## config.mk

```make
export PLATFORM = asap7
export DESIGN_NAME = morph_frame_sequencer
export DESIGN_NICKNAME = d
export VERILOG_FILES = /design/src/rtl/morph_frame_sequencer.sv
export SDC_FILE = /design/constraint.sdc
export NUM_CORES = 1
export LEC_CHECK = 0
export ABC_AREA = 1
export BUFFER_PORTS_ARGS = -buffer_cell BUFx2_ASAP7_75t_R
export CORE_UTILIZATION = 35
export CORNER = WC
export CTS_CLUSTER_DIAMETER = 15
export DETAILED_ROUTE_END_ITERATION = 10
export GPL_TIMING_DRIVEN = 0
export PLACE_DENSITY_LB_ADDON = 0.12
export SYNTH_ARGS = -nofsm -noshare
export SYNTH_HDL_FRONTEND = slang
export SYNTH_SLANG_ARGS = --single-unit
```

## constraint.sdc

```tcl
# times in ps, capacitances in fF
create_clock -name clock -period 1700 [get_ports clock]
set_input_delay 170 -clock clock [delete_from_list [all_inputs] [get_ports clock]]
set_output_delay 170 -clock clock [all_outputs]
set_load 2 [all_outputs]
```

## src/rtl/morph_frame_sequencer.sv

```systemverilog
// ============================================================================
// morph_frame_sequencer
//
// Frame-level controller for a 3x3 morphology core (dilation/erosion) that is
// fed by a raster pixel stream.  It sits between the thresholding stage and
// the morphology core.  On start it latches the frame size and clears the
// core's line buffers.  It then forwards the input pixels and finally flushes
// the core with pad pixels, so that exactly width*height results leave per
// frame.  busy/done/err are reported to the host.
//
// Parameters
//   N            pixel width in bits (matches the core)
//   FLUSH_PIXEL  value injected into the core while flushing
//   FLUSH_SLACK  flush cycles allowed beyond 2*width before giving up
//
// Ports
//   clock, reset        single clock, synchronous active-high reset
//   start               begin a frame (only looked at while idle)
//   width, height       frame size, latched on an accepted start
//   busy                high from the cycle after start until done
//   done                one-cycle pulse at frame end
//   err                 sticky: dropped input or flush timeout
//   in_write, in_pixel  input pixel stream
//   core_clear          core line-buffer clear (core reset_n = ~core_clear)
//   core_width          latched width for the core
//   core_write/pixel    pixel stream into the core
//   core_valid/out_pixel result stream from the core
//   out_write/pixel     result stream to the next stage
//
// Build option
//   MORPH_SEQ_BORDER_CLEAR_EN
//     When defined, the output x/y position is tracked and results on the
//     outermost frame ring are forced to zero, hiding the edge artefacts of
//     the 3x3 window.  Strobe timing is identical in both builds.
// ============================================================================

module morph_frame_sequencer #(
   parameter int             N           = 1,
   parameter logic [N-1:0]   FLUSH_PIXEL = '0,
   parameter int             FLUSH_SLACK = 8
) (
   input  logic          clock,
   input  logic          reset,

   input  logic          start,
   input  logic [15:0]   width,
   input  logic [15:0]   height,
   output logic          busy,
   output logic          done,
   output logic          err,

   input  logic          in_write,
   input  logic [N-1:0]  in_pixel,

   output logic          core_clear,
   output logic [15:0]   core_width,
   output logic          core_write,
   output logic [N-1:0]  core_pixel,
   input  logic          core_valid,
   input  logic [N-1:0]  core_out_pixel,

   output logic          out_write,
   output logic [N-1:0]  out_pixel
);

   typedef enum logic [2:0] {
      ST_IDLE,
      ST_CLEAR,
      ST_RUN,
      ST_FLUSH,
      ST_DONE
   } state_t;

   state_t        state;
   logic [15:0]   width_q;
   logic [31:0]   total_q;
   logic [31:0]   in_cnt;
   logic [31:0]   out_cnt;
   logic [17:0]   flush_cnt;
   logic          core_clear_q;

   logic          active;
   logic          emit;
   logic          last_in;
   logic          out_finished;
   logic          timeout;
   logic [31:0]   in_cnt_inc;
   logic [31:0]   out_cnt_inc;
   logic [17:0]   flush_cnt_inc;
   logic [17:0]   flush_limit;
   logic [N-1:0]  result_pixel;

   // Results are only accepted while the core is being fed (RUN or FLUSH),
   // and anything the core produces beyond the frame size is discarded.
   assign active      = (state == ST_RUN) || (state == ST_FLUSH);
   assign in_cnt_inc  = in_cnt + 32'd1;
   assign out_cnt_inc = out_cnt + 32'd1;
   assign emit        = active && core_valid && (out_cnt < total_q);

   // The frame's output side is complete either because it already was, or
   // because the result being emitted this cycle is the last one.  This is
   // checked ahead of the flush timeout so a late last result still wins.
   assign out_finished = (out_cnt == total_q) || (emit && (out_cnt_inc == total_q));

   // The input strobe that brings the input count up to the frame size.
   assign last_in = (state == ST_RUN) && in_write && (in_cnt_inc == total_q);

   // A 3x3 window needs roughly two lines of padding to drain; give it that
   // plus some slack before declaring the core stuck.
   assign flush_limit   = {1'b0, width_q, 1'b0} + 18'(FLUSH_SLACK);
   assign flush_cnt_inc = flush_cnt + 18'd1;
   assign timeout       = (flush_cnt_inc >= flush_limit);

   // The core must stay cleared for as long as reset is held, independent
   // of the clock, so reset is folded straight into the clear output.
   assign core_clear = reset | core_clear_q;
   assign core_width = width_q;

`ifdef MORPH_SEQ_BORDER_CLEAR_EN
   logic [15:0]   height_q;
   logic [15:0]   x_cnt;
   logic [15:0]   y_cnt;
   logic          on_border;

   // The 3x3 window reads padding on the outermost ring of the frame, so
   // those results are meaningless and get replaced by zero.
   assign on_border = (x_cnt == 16'd0) || (x_cnt == width_q - 16'd1) ||
                      (y_cnt == 16'd0) || (y_cnt == height_q - 16'd1);
   assign result_pixel = on_border ? '0 : core_out_pixel;

   // Raster position of the next result to be emitted.  It restarts on every
   // accepted start and advances only on results that are actually emitted.
   always_ff @(posedge clock) begin
      if (reset) begin
         height_q <= 16'd0;
         x_cnt    <= 16'd0;
         y_cnt    <= 16'd0;
      end else if ((state == ST_IDLE) && start) begin
         height_q <= height;
         x_cnt    <= 16'd0;
         y_cnt    <= 16'd0;
      end else if (emit) begin
         if (x_cnt == width_q - 16'd1) begin
            x_cnt <= 16'd0;
            y_cnt <= y_cnt + 16'd1;
         end else begin
            x_cnt <= x_cnt + 16'd1;
         end
      end
   end
`else
   assign result_pixel = core_out_pixel;
`endif

   // Frame sequencing FSM with all host- and core-facing outputs registered.
   // Pulsed outputs default low every cycle and are raised only by the state
   // that owns them.  Any input strobe that cannot be forwarded in the current
   // state is dropped and flagged in err, which stays set until the next
   // accepted start.  A zero-sized frame skips the core entirely and only
   // produces a done pulse.
   always_ff @(posedge clock) begin
      if (reset) begin
         state        <= ST_IDLE;
         width_q      <= 16'd0;
         total_q      <= 32'd0;
         in_cnt       <= 32'd0;
         out_cnt      <= 32'd0;
         flush_cnt    <= 18'd0;
         core_clear_q <= 1'b0;
         busy         <= 1'b0;
         done         <= 1'b0;
         err          <= 1'b0;
         core_write   <= 1'b0;
         core_pixel   <= '0;
         out_write    <= 1'b0;
         out_pixel    <= '0;
      end else begin
         done         <= 1'b0;
         core_clear_q <= 1'b0;
         core_write   <= 1'b0;
         core_pixel   <= '0;
         out_write    <= 1'b0;

         case (state)
            ST_IDLE: begin
               if (start) begin
                  width_q   <= width;
                  total_q   <= {16'd0, width} * {16'd0, height};
                  in_cnt    <= 32'd0;
                  out_cnt   <= 32'd0;
                  flush_cnt <= 18'd0;
                  err       <= 1'b0;
                  busy      <= 1'b1;
                  if ((width == 16'd0) || (height == 16'd0)) begin
                     state <= ST_DONE;
                  end else begin
                     core_clear_q <= 1'b1;
                     state        <= ST_CLEAR;
                  end
               end else if (in_write) begin
                  err <= 1'b1;
               end
            end

            ST_CLEAR: begin
               if (in_write) begin
                  err <= 1'b1;
               end
               state <= ST_RUN;
            end

            ST_RUN: begin
               core_write <= in_write;
               core_pixel <= in_pixel;
               if (in_write) begin
                  in_cnt <= in_cnt_inc;
               end
               // If the core already delivered every result, no flush is
               // needed once the last input has been handed over.
               if (last_in) begin
                  state <= out_finished ? ST_DONE : ST_FLUSH;
               end
            end

            ST_FLUSH: begin
               core_write <= 1'b1;
               core_pixel <= FLUSH_PIXEL;
               flush_cnt  <= flush_cnt_inc;
               if (in_write) begin
                  err <= 1'b1;
               end
               if (out_finished) begin
                  state <= ST_DONE;
               end else if (timeout) begin
                  err   <= 1'b1;
                  state <= ST_DONE;
               end
            end

            ST_DONE: begin
               if (in_write) begin
                  err <= 1'b1;
               end
               done  <= 1'b1;
               busy  <= 1'b0;
               state <= ST_IDLE;
            end

            default: begin
               state <= ST_IDLE;
            end
         endcase

         // Result path: one cycle behind the core, clipped to the frame size.
         if (active) begin
            out_write <= emit;
            out_pixel <= result_pixel;
            if (emit) begin
               out_cnt <= out_cnt_inc;
            end
         end else begin
            out_pixel <= '0;
         end
      end
   end

endmodule

```

After elaboration in Yosys (flattened, before gate mapping)

Index checks and enable logic that the tools add are counted.

Add/sub/neg operators: 4
$mul: 1
Magnitude comparators: 2
Eq/ne operators: 11
Multiplexer cells: 26
Bitwise logic cells: 5
Reductions and logical operators: 24

Operators with widths:

| operator                                                               | count |
|---|---|
| 32-bit 2-to-1 mux                                                      | 6 |
| 32-bit equality test                                                   | 3 |
| 32-bit by 1-bit adder with 32-bit output (second input constant)       | 2 |
| 32-bit case mux with 2 select lines                                    | 1 |
| 18-bit case mux with 2 select lines                                    | 1 |
| 16-bit logical NOT                                                     | 2 |
| 32-bit < comparator                                                    | 1 |
| 16-bit by 16-bit multiplier with 32-bit output                         | 1 |
| 17-bit by 4-bit adder with 18-bit output (second input constant)       | 1 |
| 18-bit by 1-bit adder with 18-bit output (second input constant)       | 1 |
| 18-bit greater-or-equal comparator                                     | 1 |
| 18-bit 2-to-1 mux                                                      | 1 |
| 3-bit 2-to-1 mux                                                       | 6 |
| 3-bit case mux with 4 select lines                                     | 1 |
| 1-bit 2-to-1 mux                                                       | 7 |
| 3-bit by 2-bit equality test with 1-bit output (second input constant) | 2 |
| 2-bit != test (second input constant)                                  | 3 |
| 2-bit AND reduction                                                    | 3 |
| 3-bit AND reduction                                                    | 2 |
| 2-bit nonzero test                                                     | 3 |
| 2-bit OR reduction                                                     | 3 |
| 1-bit logical AND                                                      | 5 |
| 1-bit inverter                                                         | 4 |
| 1-bit case mux with 2 select lines                                     | 2 |
| 9 further kinds                                                        | 11 |

Flip-flop bits (word level): 141
Bits of input ports: 39
Output and inout port bits: 24

Depth between registers and ports, before layout

Gate-level depths: netlist of the first run.

Depth after elaboration: 9
Mapped depth: 31
Mapped depth without buffers: 30

Least setup slack after synthesis of the first run

Ideal clock, no wire load.

Path type: input -> register
From: input port height[1]
To: register total_q[26]
Arrival time: 1,303.8 ps
Data required time: 1,671.7 ps
Setup slack: 367.9 ps
Stages on the path: 30
Cells stage by stage: BUFx2 -> BUFx2 -> AND2x2 -> FAx1 -> XOR2x2 -> NOR2x1 -> FAx1 -> INVx1 -> XOR2x2 -> FAx1 -> INVx1 -> NAND2x1 -> OA21x2 -> INVx1 -> OAI22x1 -> INVx1 -> FAx1 -> OR2x2 -> AOI21x1 -> AO21x1 -> AO21x1 -> AO21x1 -> AO21x1 -> AO21x1 -> NAND2x1 -> NAND2x1 -> NAND2x1 -> NAND2x1 -> XOR2x2 -> OA21x2

Cells in the longest elaborated chain, start to end: 1

Ends and longest elaborated chain:

| item                                           | line | source |
|---|---|---|
| start: declaration                             | 47   | `input logic [15:0] height,` |
| 16-bit by 16-bit multiplier with 32-bit output | 188  | `total_q <= {16'd0, width} * {16'd0, height};` |
| end signal: assignment                         | 188  |  |
| end: declaration                               | 76   | `logic [31:0] total_q;` |

Every way passes these cells.
A chain may end at the register's enable or synchronous reset.

Worst setup path after layout of the first run

From: input port width[3]
To: register total_q[26]

Cells in the longest elaborated chain, start to end: 1

Ends and longest elaborated chain:

| item                                           | line | source |
|---|---|---|
| start: declaration                             | 46   | `input logic [15:0] width,` |
| 16-bit by 16-bit multiplier with 32-bit output | 188  |  |

Every way passes these cells.

==> results of run 1 <==
==> cells by family after synthesis <==
kind of cell,Yosys count,share of synthesized area (%)
AND/OR/NAND/NOR,785,27.3
buffers and inverters,655,12.1
AO/OA/AOI/OAI,367,15.1
XOR/XNOR,253,15.1
adder cells (fa/ha/maj),205,15.1
flip-flops,141,15.3
==> routing by layer <==
metal / track usage (%) / vias up / wire length [microns]
M7: 0 / - / 0
M6: 0 / 0 / 0
M5: 1.31 / 0 / 72
M4: 1.00 / 62 / 300
M3: 18.1 / 648 / 3150
M2: 21.1 / 10500 / 2680
M1: - / 6994 / -
==> worst reg2reg max path, stage by stage, from the launching register on <==
cell and delay (ps):
DFFHQNx1 113, NOR2x2 53, NAND2x2 55, NOR3x2 54, NAND3x2 57, NOR3x2 50
NAND3x2 55, NOR2x2 47, AND3x2 55, NAND2x1 26, XNOR2x2 59, NAND2x1 21
NOR3x1 25, AOI21x1 36, AND2x2 47, NOR2x1 19, AOI21x1 18
==> layout by cell type (no fill, tap or decap), drive strengths merged <==
master  netlist  layout
AOI22         6       6
AO21         73      73
AND2        339     339
BUF         129     200
FA          187     187
NOR2        145     145
AOI221        3       3
AO32         36      36
INV         526     528
AO22         27      27
AND4          8       8
AO221         1       1
OR2          12      12
OA211        25      25
OR5           4       4
AND5          1       1
AOI21        57      57
XOR2        199     199
NOR3         13      13
DFFHQN      141     141
NAND2       166     166
OAI22        10      10
XNOR2        54      54
OAI21        38      38
AND3         58      58
OR4           5       5
OA21         91      91
NAND3        26      26
OR3           8       8
MAJ          18      18
==> through the flow <==
stage          total power, mW  hold WS (ps)  instances  setup WS [ps]
6_report                  1.02          81.0       2735            314
5_1_grt                   1.07          73.8       2735            246
4_1_cts                   1.03          74.8       2735            302
3_5_place_dp             0.907          88.7       2704            183
3_3_place_gp             0.904          87.7       2704            194
2_1_floorplan            0.828          83.4       2406            368
==> layout make-up <==
cell class / count / area share (%)
clock buffers: 29 / 3.01
multi-input cells: 1610 / 67.7
plain buffers: 129 / 3.29
clock inverters: 2 / 0.0507
repair buffers: 42 / 1.06
well taps: 256 / 2.59
flip-flops and latches: 141 / 14.3
inverters: 526 / 7.99
==> synthesized netlist by cell type (all sizes together), types with 5 or more instances <==
| cell | instances | area (sq um) |
|---|---|---|
| INV | 526 | 23.0 |
| AND2 | 339 | 29.7 |
| XOR2 | 199 | 31.9 |
| FA | 187 | 38.2 |
| NAND2 | 166 | 14.8 |
| NOR2 | 145 | 12.9 |
| DFFHQN | 141 | 41.1 |
| BUF | 129 | 9.48 |
| OA21 | 91 | 9.29 |
| AO21 | 73 | 6.39 |
| AND3 | 58 | 5.09 |
| AOI21 | 57 | 6.65 |
| XNOR2 | 54 | 8.66 |
| OAI21 | 38 | 4.43 |
| AO32 | 36 | 4.20 |
| AO22 | 27 | 3.54 |
| NAND3 | 26 | 4.69 |
| OA211 | 25 | 2.92 |
| MAJ | 18 | 2.36 |
| NOR3 | 13 | 2.48 |
| OR2 | 12 | 1.05 |
| OAI22 | 10 | 1.46 |
| AND4 | 8 | 0.816 |
| OR3 | 8 | 0.700 |
| AOI22 | 6 | 0.875 |
| OR4 | 5 | 0.510 |
==> state kept, by name (all words and copies together), names as in the netlist <==
signal	flops
busy	1
in_cnt	32
core_clear_q	1
core_width	16
total_q	32
core_write	1
err	1
done	1
out_pixel	1
flush_cnt	18
out_write	1
state	3
out_cnt	32
core_pixel	1
==> worst paths after layout <==
| kind | slack, ps | end | start | depth (start not counted) |
|---|---|---|---|---|
| setup reg to reg | 884 | state[1]$_SDFFE_PP0P_ | out_cnt[0]$_SDFF_PP0_ | 16 |
| setup / recovery | 314 | total_q[26]$_SDFFE_PP0P_ | width[3] | 31 |
| hold / removal | 81 | out_pixel$_SDFF_PP0_ | core_out_pixel | 2 |
| hold reg to reg | 91 | busy$_SDFFE_PP0P_ | busy$_SDFFE_PP0P_ | 1 |
==> power by group through the flow <==
stage | logic, mW | clock network, mW | registers (mW)
3_3_place_gp | 0.789 | 0 | 0.115
6_report | 0.786 | 0.122 | 0.113
2_1_floorplan | 0.717 | 0 | 0.112
5_1_grt | 0.831 | 0.127 | 0.114
4_1_cts | 0.793 | 0.124 | 0.113
3_5_place_dp | 0.792 | 0 | 0.115
==> summary.txt, run 1 <==
Status
  – Outcome: finished clean

Yosys
  – Syn_nets: 2,632
  – Cells after Synth: 2,406
  – Ys async rst share: 0%
  – Register area share after synthesis: 15.3%
  – Syn Area/Cell: 0.112 sq um
  – Main synth FF type: DFFHQNx1
  – Mapped cell area: 268 sq um
  – Netlist cell types: 36
  – Yosys reg bits: 141
  – Yosys warns: 1

Timing
  – Slew HR: 43.8%
  – Final hold viol count: 0
  – Max-slew violations: 0
  – Sum Neg Setup Slack: 0 ps
  – Period utilization: 81.5%
  – RSZ-0062 raised after global routing: no
  – Fmax: 722 MHz
  – Final Setup Violations: 0
  – Clock Skews: 9.67 ps
  – Final min period: 1386 ps
  – Worst slew pin tran: 180 ps

Cells and area
  – Design area: 288 sq um
  – Post-layout util: 37.8%
  – N_diodes: 0
  – Fraction of layout cells with a size suffix above 1: 38.6%
  – Reg area: 41.1 sq um
  – Area of the multi-input gates: 195 sq um
  – Fillers: 3,896
  – Final layout net count: 2,693
  – Synth-to-Final Area Change: 7.20%

Hold path
  – Hold Crit Class: in2reg

Die
  – Core area: 761 sq um
  – Initial Util: 35.3%
  – Full die area: 882 sq um
  – Io pins: 63
  – Num rows: 102
  – Die Y-Extent: 29.7 microns
  – Die Width: 29.7 microns

CTS
  – CTS Buf Count: 17
  – Worst-Skew Late Latency: 116 ps
  – TritonCTS Sinks: 141
  – CTS resizes: 0
  – Post-CTS Setup Bufs: 0
  – TritonCTS clock tree: done
  – Clock Tree Buf Depth: 2
  – CTS Root Cell: BUFx8
  – Hold Buf Count CTS: 0
  – # H-tree levels: 4
  – Clock transition at path regs: 18 ps

Place
  – IO buf count: 42
  – Dpl hpwl: 5.19 mm
  – Final Wtd Congestion: 0.583
  – Dpl cell area: 279 sq um

Global route
  – First-pass GRT wire length: 9.56 mm
  – Vias in the first global route: 17,200
  – Largest net degree at the start of global routing: 17
  – GRT Overall Usage: 8.60%
  – GRT overflow: 0

Power
  – Pwr/cell area: 3550 nW/um^2
  – Combinational share of power: 77.0%
  – VDD IR-drop max: 1810 uV
  – Clk pwr share: 12.0%
  – Pint: 0.583 mW
  – Psw: 0.434 mW
  – Flop pwr share: 11.0%
  – Leakage: 3360 nW
  – Sw frac: 42.5%

Drt
  – Violation count after the first detailed-route iteration: 358
  – TritonRoute pass-1 iters: 3
  – Remaining antenna violation count after routing: 0
  – DR vias: 18,200
  – DR WL/cell: 2.27 microns
  – Drt via density: 6.67
  – DRT Wirelength: 6.20 mm
  – DRC: 0

Setup path
  – Critical path required time: 1783 ps
  – Setup crit end kind: flip-flop
  – CP top delay family: compound AO/OA/AOI/OAI gates
  – Setup CP Type: in2reg
  – Worst Path Arrival: 1469 ps
  – CP startpoint kind: input port
  – CP bufs+invs: 7
  – Worst Path Max Fanout: 10
  – Slowest CP cell: FAx1
  – Slowest stage delay, CP: 89 ps

Flow run
  – Max_cap viols: 0
Note: power is estimated with default switching activity, not from simulation.
==> run 2: changes to the inputs <==
--- a/config.mk
+++ b/config.mk
@@ -5,7 +5,7 @@
 export SDC_FILE = /design/constraint.sdc
 export NUM_CORES = 1
 export LEC_CHECK = 0
-export ABC_AREA = 1
+export ABC_AREA = 0
 export BUFFER_PORTS_ARGS = -buffer_cell BUFx2_ASAP7_75t_R
 export CORE_UTILIZATION = 35
 export CORNER = WC
==> constraint.sdc (replaced) <==
# times in ps, capacitances in fF
create_clock -name clock -period 1265 [get_ports clock]
set_input_delay 126.5 -clock clock [delete_from_list [all_inputs] [get_ports clock]]
set_output_delay 126.5 -clock clock [all_outputs]
set_load 2 [all_outputs]
==> run 2 against run 1 <==
Compared with the run above: the flow now finishes with violations (negative setup slack); non-clock buffer count increased by 166; die area up 2.1%; critical path depth fell by 6.
==> summary.txt, run 2 <==
Status
  – Outcome: complete, but fails checks
  – Failing checks: negative setup slack

Timing
  – Final Setup Violations: 5 (+5)
  – Setup ws final: -64.9 ps (-379 ps)
  – Slew HR: 38.5% (-5.3 points)
  – Max-slew violations: 0 (unchanged)
  – Fmax: 752 MHz
  – Worst slew pin tran: 197 ps (+17.0 ps)
  – Final hold viol count: 0 (unchanged)
  – Clock Skews: 10.9 ps (+1.18 ps)
  – Final min period: 1330 ps
  – Hold Slack: 37.7 ps (-43.3 ps)
  – Period utilization: 105%
  – RSZ-0062 raised after global routing: yes

Setup path
  – CP most frequent cell: FAx1
  – Critical path required time: 1350 ps (-433 ps)
  – Slowest CP cell: FAx1
  – Worst Path Max Fanout: 8 (-2)
  – CP bufs+invs: 7 (unchanged)
  – FF-to-FF End: state[2]$_SDFFE_PP0P_
  – Worst Path Arrival: 1415 ps (-54 ps)
  – Setup CP Type: in2reg
  – CP top delay family: adder cells
  – CP startpoint kind: input port
  – Reg2reg setup slack: 337 ps (-546 ps)
  – R2r worst-path depth: 14 (-2)
  – Setup crit end kind: flip-flop
  – Slowest stage delay, CP: 115 ps (+26 ps)
  – R2r startpoint: in_cnt[1]$_SDFFE_PP0P_

Yosys
  – Yosys reg bits: 141 (unchanged)
  – Ys async rst share: 0% (unchanged)
  – Syn_nets: 2,661 (+1.1%)
  – Cell with the most instances after synthesis: INVx1
  – Simple-gate share of the synthesized area: 27.6% (+0.35 points)
  – Most area-hungry cell type in the Yosys netlist: DFFHQNx1
  – Netlist cell types: 43 (+19%)
  – Syn Area/Cell: 0.113 sq um (+0.99%)
  – Commonest cells post-synth: INVx1 (415), AND2x2 (306), FAx1 (187)
  – Adder-Cell Fraction of Synth Area: 15.6% (+0.49 points)
  – Synth top area share: 15.0% (-0.33 points)
  – Cells taking the most area after synthesis: DFFHQNx1 (15%), FAx1 (14%), XNOR2x2 (10%)
  – Largest family of logic cells by synthesized area: simple AND/OR/NAND/NOR gates
  – Post-synthesis xor/xnor area fraction: 14.4% (-0.73 points)
  – Mapped cell area: 274 sq um (+2.2%)
  – Cells after Synth: 2,435 (+1.2%)
  – Yosys warns: 1 (unchanged)
  – Main synth FF type: DFFHQNx1
  – Register area share after synthesis: 15.0% (-0.33 points)
  – Compound-Gate Fraction of Synth Area: 15.7% (+0.60 points)

Cells and area
  – Design area: 308 sq um (+7.2%)
  – Fraction of layout cells with a size suffix above 1: 45.2% (+6.7 points)
  – Post-layout util: 39.7% (+1.9 points)
  – Most frequent cells in the layout: INVx1 (415), AND2x2 (302), BUFx2 (246), FAx1 (187), XNOR2x2 (177)
  – Reg area: 41.1 sq um (unchanged)
  – Final Instance Count excl. Fillers: 2,872 (+5.0%)
  – Area of the multi-input gates: 202 sq um (+3.8%)
  – Synth-to-Final Area Change: 12.4%
  – Commonest non-fill, non-tap cell in the layout: INVx1
  – Fillers: 4,025 (+3.3%)
  – Top flop regs: in_cnt (32), out_cnt (32), total_q (32)
  – N_diodes: 0 (unchanged)
  – Final layout net count: 2,828 (+5.0%)

CTS
  – # H-tree levels: 4 (unchanged)
  – Clock Tree Buf Depth: 2 (unchanged)
  – Hold Buf Count CTS: 0 (unchanged)
  – Worst-Skew Late Latency: 117 ps (about the same)
  – Clock transition at path regs: 19 ps (about the same)
  – CTS Root Cell: BUFx8
  – TritonCTS Sinks: 141 (unchanged)
  – CTS Buf Count: 17 (unchanged)
  – TritonCTS clock tree: done

Place
  – Dpl hpwl: 5.88 mm (+13%)
  – Final Wtd Congestion: 0.593 (+1.8%)
  – Dpl cell area: 289 sq um (+3.4%)
  – Placed cell count: 2,744 (+1.5%)
  – IO buf count: 51 (+21%)

Drt
  – DR WL/cell: 2.55 microns (+13%)
  – DR vias: 20,600 (+13%)
  – DRT Wirelength: 7.34 mm (+18%)
  – Drt via density: 7.16 (+7.3%)
  – Remaining antenna violation count after routing: 0 (unchanged)
  – TritonRoute pass-1 iters: 4 (+1)
  – Violation count after the first detailed-route iteration: 372 (+3.9%)
  – DRC: 0 (unchanged)

Power
  – Pwr/cell area: 5030 nW/um^2 (+42%)
  – Tot Pwr: 1.55 mW (+52%)
  – Leakage: 3770 nW (+12%)
  – VDD IR-drop max: 4020 uV (+120%)

Die
  – Initial Util: 35.3% (about the same)
  – Core area: 778 sq um (+2.2%)
  – Num rows: 103 (+0.98%)
  – Die Width: 30.0 microns (+1.0%)
  – Die Y-Extent: 30.0 microns (+1.0%)
  – Full die area: 900 sq um (+2.1%)
  – Io pins: 63 (unchanged)

Global route
  – First-pass GRT wire length: 10.9 mm (+14%)
  – GRT Overall Usage: 9.77% (+1.2 points)
  – GRT overflow: 0 (unchanged)
  – Vias in the first global route: 18,900 (+9.6%)
  – Largest net degree at the start of global routing: 17 (unchanged)

Hold path
  – WHS Path Cells: 2 (unchanged)
  – Hold Crit Class: in2reg
  – Hold path start: in_pixel
  – Hold Path End: core_pixel$_SDFF_PP0_

Flow run
  – Max_cap viols: 0 (unchanged)
==> run 2: changes by cell type after synthesis, moves of 26 or more <==
| cell | before | now |
|---|---|---|
| BUFx2 | 128 | 182 |
| OR4x1 | 5 | 40 |
| OA211x2 | 25 | 69 |
| NAND2x1 | 162 | 126 |
| NOR2x1 | 141 | 84 |
| INVx1 | 526 | 415 |
| AND2x2 | 339 | 306 |
| OR2x2 | 12 | 62 |
| OR3x1 | 8 | 103 |
| OA21x2 | 91 | 65 |
| XOR2x2 | 199 | 67 |
| XNOR2x2 | 54 | 177 |
==> run 2: metrics by stage <==
step	setup TNS, ps	worst slack, ps
finish	-234	-64.9
floorplan	-584	-155
global route	-606	-115
detailed placement	-3631	-368
CTS	-247	-81.2
global placement	-3626	-368
==> run 2: report_power, final <==
group / switching, mW / internal [mW] / leakage (nW)
clock network: 0.0491 / 0.0977 / 165
registers: 0.0211 / 0.132 / 368
logic: 0.567 / 0.682 / 3240
==> run 2: worst max path at each step <==
stage,startpoint,endpoint,slack (ps),cells after the start
6_report,width[10],total_q[28]$_SDFFE_PP0P_,-65,25
5_1_grt,width[10],total_q[28]$_SDFFE_PP0P_,-115,26
4_1_cts,height[1],total_q[28]$_SDFFE_PP0P_,-81,26
3_5_place_dp,width[9],total_q[28]$_SDFFE_PP0P_,-368,25
3_3_place_gp,width[9],total_q[28]$_SDFFE_PP0P_,-368,25
2_1_floorplan,height[2],total_q[28]$_SDFFE_PP0P_,-155,25
==> run 2: cells by family (layout without fill, tap and decap cells) <==
logic type                 count (synthesis)  count (layout)
buffers and inverters                    604             783
adders and majority gates                222             222
DFF                                      141             141
and+or+nand+nor                          842             842
xor gates and xnor gates                 246             246
AOI/OAI and AO/OA                        380             380
==> run 2: area by class of cell <==
cell class	count	area share (%)
Multi-Input combinational cell	1690	65.5
Sequential cell	141	13.3
Inverter	415	5.88
Buffer	181	5.79
Timing Repair Buffer	156	4.52
Tap cell	258	2.44
Clock buffer	26	2.37
Clock inverter	5	0.137
==> run 2: per-layer routing <==
metal  wire (microns)  GRT usage [%]
M2               3040           23.0
M3               3800           21.4
M4                364           1.33
M5                131           1.39
M6                  0              0
M7                  0              0
==> run 2: repair_timing <==
action | CTS | global route
gates resized for setup | 81 | 38
pin swaps | 51 | 60
hold endpoints to repair | 0 | 0
setup buffers | 70 | 35
endpoints found under the setup margin | 13 | 11
==> run 3: changes to the inputs <==
--- a/config.mk
+++ b/config.mk
@@ -5,7 +5,7 @@
 export SDC_FILE = /design/constraint.sdc
 export NUM_CORES = 1
 export LEC_CHECK = 0
-export ABC_AREA = 0
+export ABC_AREA = 1
 export BUFFER_PORTS_ARGS = -buffer_cell BUFx2_ASAP7_75t_R
 export CORE_UTILIZATION = 35
 export CORNER = WC
==> run 3 against run 2 <==
Compared with the run above: the run now ends clean; via count decreased by 12%; combinational power decreased by 14%; clock power rose by 8%; largest cell class unchanged; sequential share of layout area grew 0.88 points; global-route usage down 1.3 points; critical endpoint is now total_q[26]$_SDFFE_PP0P_; count of clock-buffer cells in the layout up 2; sequential power hardly changed; non-clock buffer count decreased by 156; utilization shrank 1.6 points; flip-flop and latch count stayed put.
==> summary.txt, run 3 (synthesis gave the netlist of run 1 again) <==
Status
  – Outcome: finished clean

Timing
  – Fmax: 816 MHz (+8.5%)
  – Clock Skews: 9.74 ps (-1.12 ps)
  – Final Setup Violations: 0 (-5)
  – RSZ-0062 raised after global routing: yes
  – Final min period: 1226 ps (-104 ps)
  – Setup ws final: 39.3 ps (+104 ps)
  – Slew HR: 43.5% (+5.0 points)
  – Period utilization: 96.9% (-8.2 points)
  – Final hold viol count: 0 (unchanged)
  – Worst slew pin tran: 181 ps (-15.9 ps)
  – Max-slew violations: 0 (unchanged)
  – Sum Neg Setup Slack: 0 ps (+234 ps)
  – Hold Slack: 37.4 ps (-0.265 ps)

Die
  – Num rows: 102 (-0.97%)
  – Full die area: 882 sq um (-2.0%)
  – Die Width: 29.7 microns (-1.0%)
  – Die Y-Extent: 29.7 microns (-1.0%)
  – Io pins: 63 (unchanged)
  – Initial Util: 35.3% (about the same)
  – Core area: 761 sq um (-2.1%)

Power
  – Combinational share of power: 77.8% (-2.9 points)
  – Psw: 0.591 mW (-7.2%)
  – Flop pwr share: 10.8% (+0.9 points)
  – Sw frac: 42.4% (+1.4 points)
  – Clk pwr share: 11.4% (+1.9 points)
  – Leakage: 3400 nW (-10%)
  – Pint: 0.800 mW (-12%)
  – Pwr/cell area: 4820 nW/um^2 (-4.3%)
  – VDD IR-drop max: 2460 uV (-39%)

Place
  – Dpl ws: -184 ps (+184 ps)
  – IO buf count: 42 (-18%)
  – Dpl cell area: 279 sq um (-3.2%)
  – Dpl hpwl: 5.20 mm (-12%)
  – Final Wtd Congestion: 0.582 (-1.9%)

CTS
  – TritonCTS clock tree: done
  – Worst-Skew Late Latency: 118 ps (about the same)
  – Clock transition at path regs: 19 ps (about the same)
  – TritonCTS Sinks: 141 (unchanged)
  – CTS Buf Count: 17 (unchanged)
  – # H-tree levels: 4 (unchanged)
  – Hold Buf Count CTS: 0 (unchanged)
  – Clock Tree Buf Depth: 2 (unchanged)
  – CTS Root Cell: BUFx8

Setup path
  – Slowest stage delay, CP: 107 ps (-8 ps)
  – Worst Path Arrival: 1311 ps (-104 ps)
  – CP startpoint kind: input port
  – Setup crit end kind: flip-flop
  – CP top delay family: adder cells
  – Worst Path Max Fanout: 10 (+2)
  – Setup CP Type: in2reg
  – CP most frequent cell: FAx1
  – Slowest CP cell: FAx1
  – Critical path required time: 1351 ps (about the same)
  – CP bufs+invs: 8 (+1)

Hold path
  – Hold Crit Class: in2reg

Drt
  – DRT Wirelength: 6.09 mm (-17%)
  – DR WL/cell: 2.22 microns (-13%)
  – Violation count after the first detailed-route iteration: 309 (-17%)
  – Drt via density: 6.62 (-7.5%)
  – TritonRoute pass-1 iters: 4 (unchanged)
  – DRC: 0 (unchanged)
  – Remaining antenna violation count after routing: 0 (unchanged)
  – DR vias: 18,200 (-12%)

Flow run
  – Max_cap viols: 0 (unchanged)

Cells and area
  – Most frequent cells in the layout: INVx1 (526), AND2x2 (339), XOR2x2 (199), FAx1 (187), NAND2x1 (160)
  – Synth-to-Final Area Change: 7.81%
  – Final layout net count: 2,703 (-4.4%)
  – Commonest non-fill, non-tap cell in the layout: INVx1
  – Top flop regs: in_cnt (32), out_cnt (32), total_q (32)
  – Post-layout util: 38.0% (-1.6 points)
  – Design area: 289 sq um (-6.2%)
  – N_diodes: 0 (unchanged)
  – Fraction of layout cells with a size suffix above 1: 38.9% (-6.3 points)

Global route
  – First-pass GRT wire length: 9.46 mm (-13%)
  – GRT Overall Usage: 8.48% (-1.3 points)
  – GRT overflow: 0 (unchanged)
  – Largest net degree at the start of global routing: 20 (+3)
  – Vias in the first global route: 17,300 (-8.4%)
==> run 3: cell count changes in the layout (fill, tap and decap cells not counted), sizes merged, moves of 35 or more <==
cell	previous run	this run
NAND2	126	166
OA211	69	25
OR3	104	8
INV	420	529
XNOR2	179	54
XOR2	67	199
OR4	40	5
NOR2	84	145
OR2	62	12
BUF	363	209
==> run 3: timing repair <==
item | 4_1_cts | 5_1_grt
gates cloned | 0 | 0
endpoints found under the hold margin | 0 | 0
gates resized for setup | 5 | 34
pin swaps | 3 | 23
setup buffers | 3 | 20
setup endpoints to repair | 5 | 9
==> run 3: worst paths after layout <==
kind / from / to / slack [ps] / depth (start not counted)
worst max-delay path: height[5] / total_q[26]$_SDFFE_PP0P_ / 39 / 27
worst min-delay path: in_pixel / core_pixel$_SDFF_PP0_ / 37 / 2
worst max register to register: out_cnt[0]$_SDFF_PP0_ / state[1]$_SDFFE_PP0P_ / 447 / 16
worst min register to register: busy$_SDFFE_PP0P_ / busy$_SDFFE_PP0P_ / 91 / 1
==> run 3: per-stage QoR <==
step | power (mW) | instances
final | 1.39 | 2745
after global placement | 1.21 | 2704
after floorplan | 1.11 | 2406
after global routing | 1.46 | 2745
after detailed placement | 1.22 | 2704
after CTS | 1.38 | 2728
==> run 3: routing by layer <==
layer / routed length (microns) / GRT usage (%) / vias to the layer above
M1: - / - / 7019
M2: 2700 / 20.9 / 10500
M3: 3050 / 17.5 / 600
M4: 248 / 1.21 / 79
M5: 87 / 1.35 / 0
M6: 0 / 0 / 0
M7: 0 / 0 / -
==> run 3: final cells by class <==
class	instances	area, sq um
Fill cell	3881	472
Multi-Input combinational cell	1610	195
Buffer	116	9.37
Inverter	526	23.0
Clock inverter	3	0.248
Tap cell	256	7.46
Clock buffer	28	8.18
Timing Repair Buffer	65	5.06
Sequential cell	141	41.1
==> run 3: power groups by stage <==
stage               clock network [mW]  logic [mW]  registers, mW
floorplan                            0       0.962          0.150
global placement                     0        1.06          0.154
detailed placement                   0        1.07          0.155
CTS                              0.161        1.07          0.151
global route                     0.164        1.15          0.152
finish                           0.159        1.08          0.151
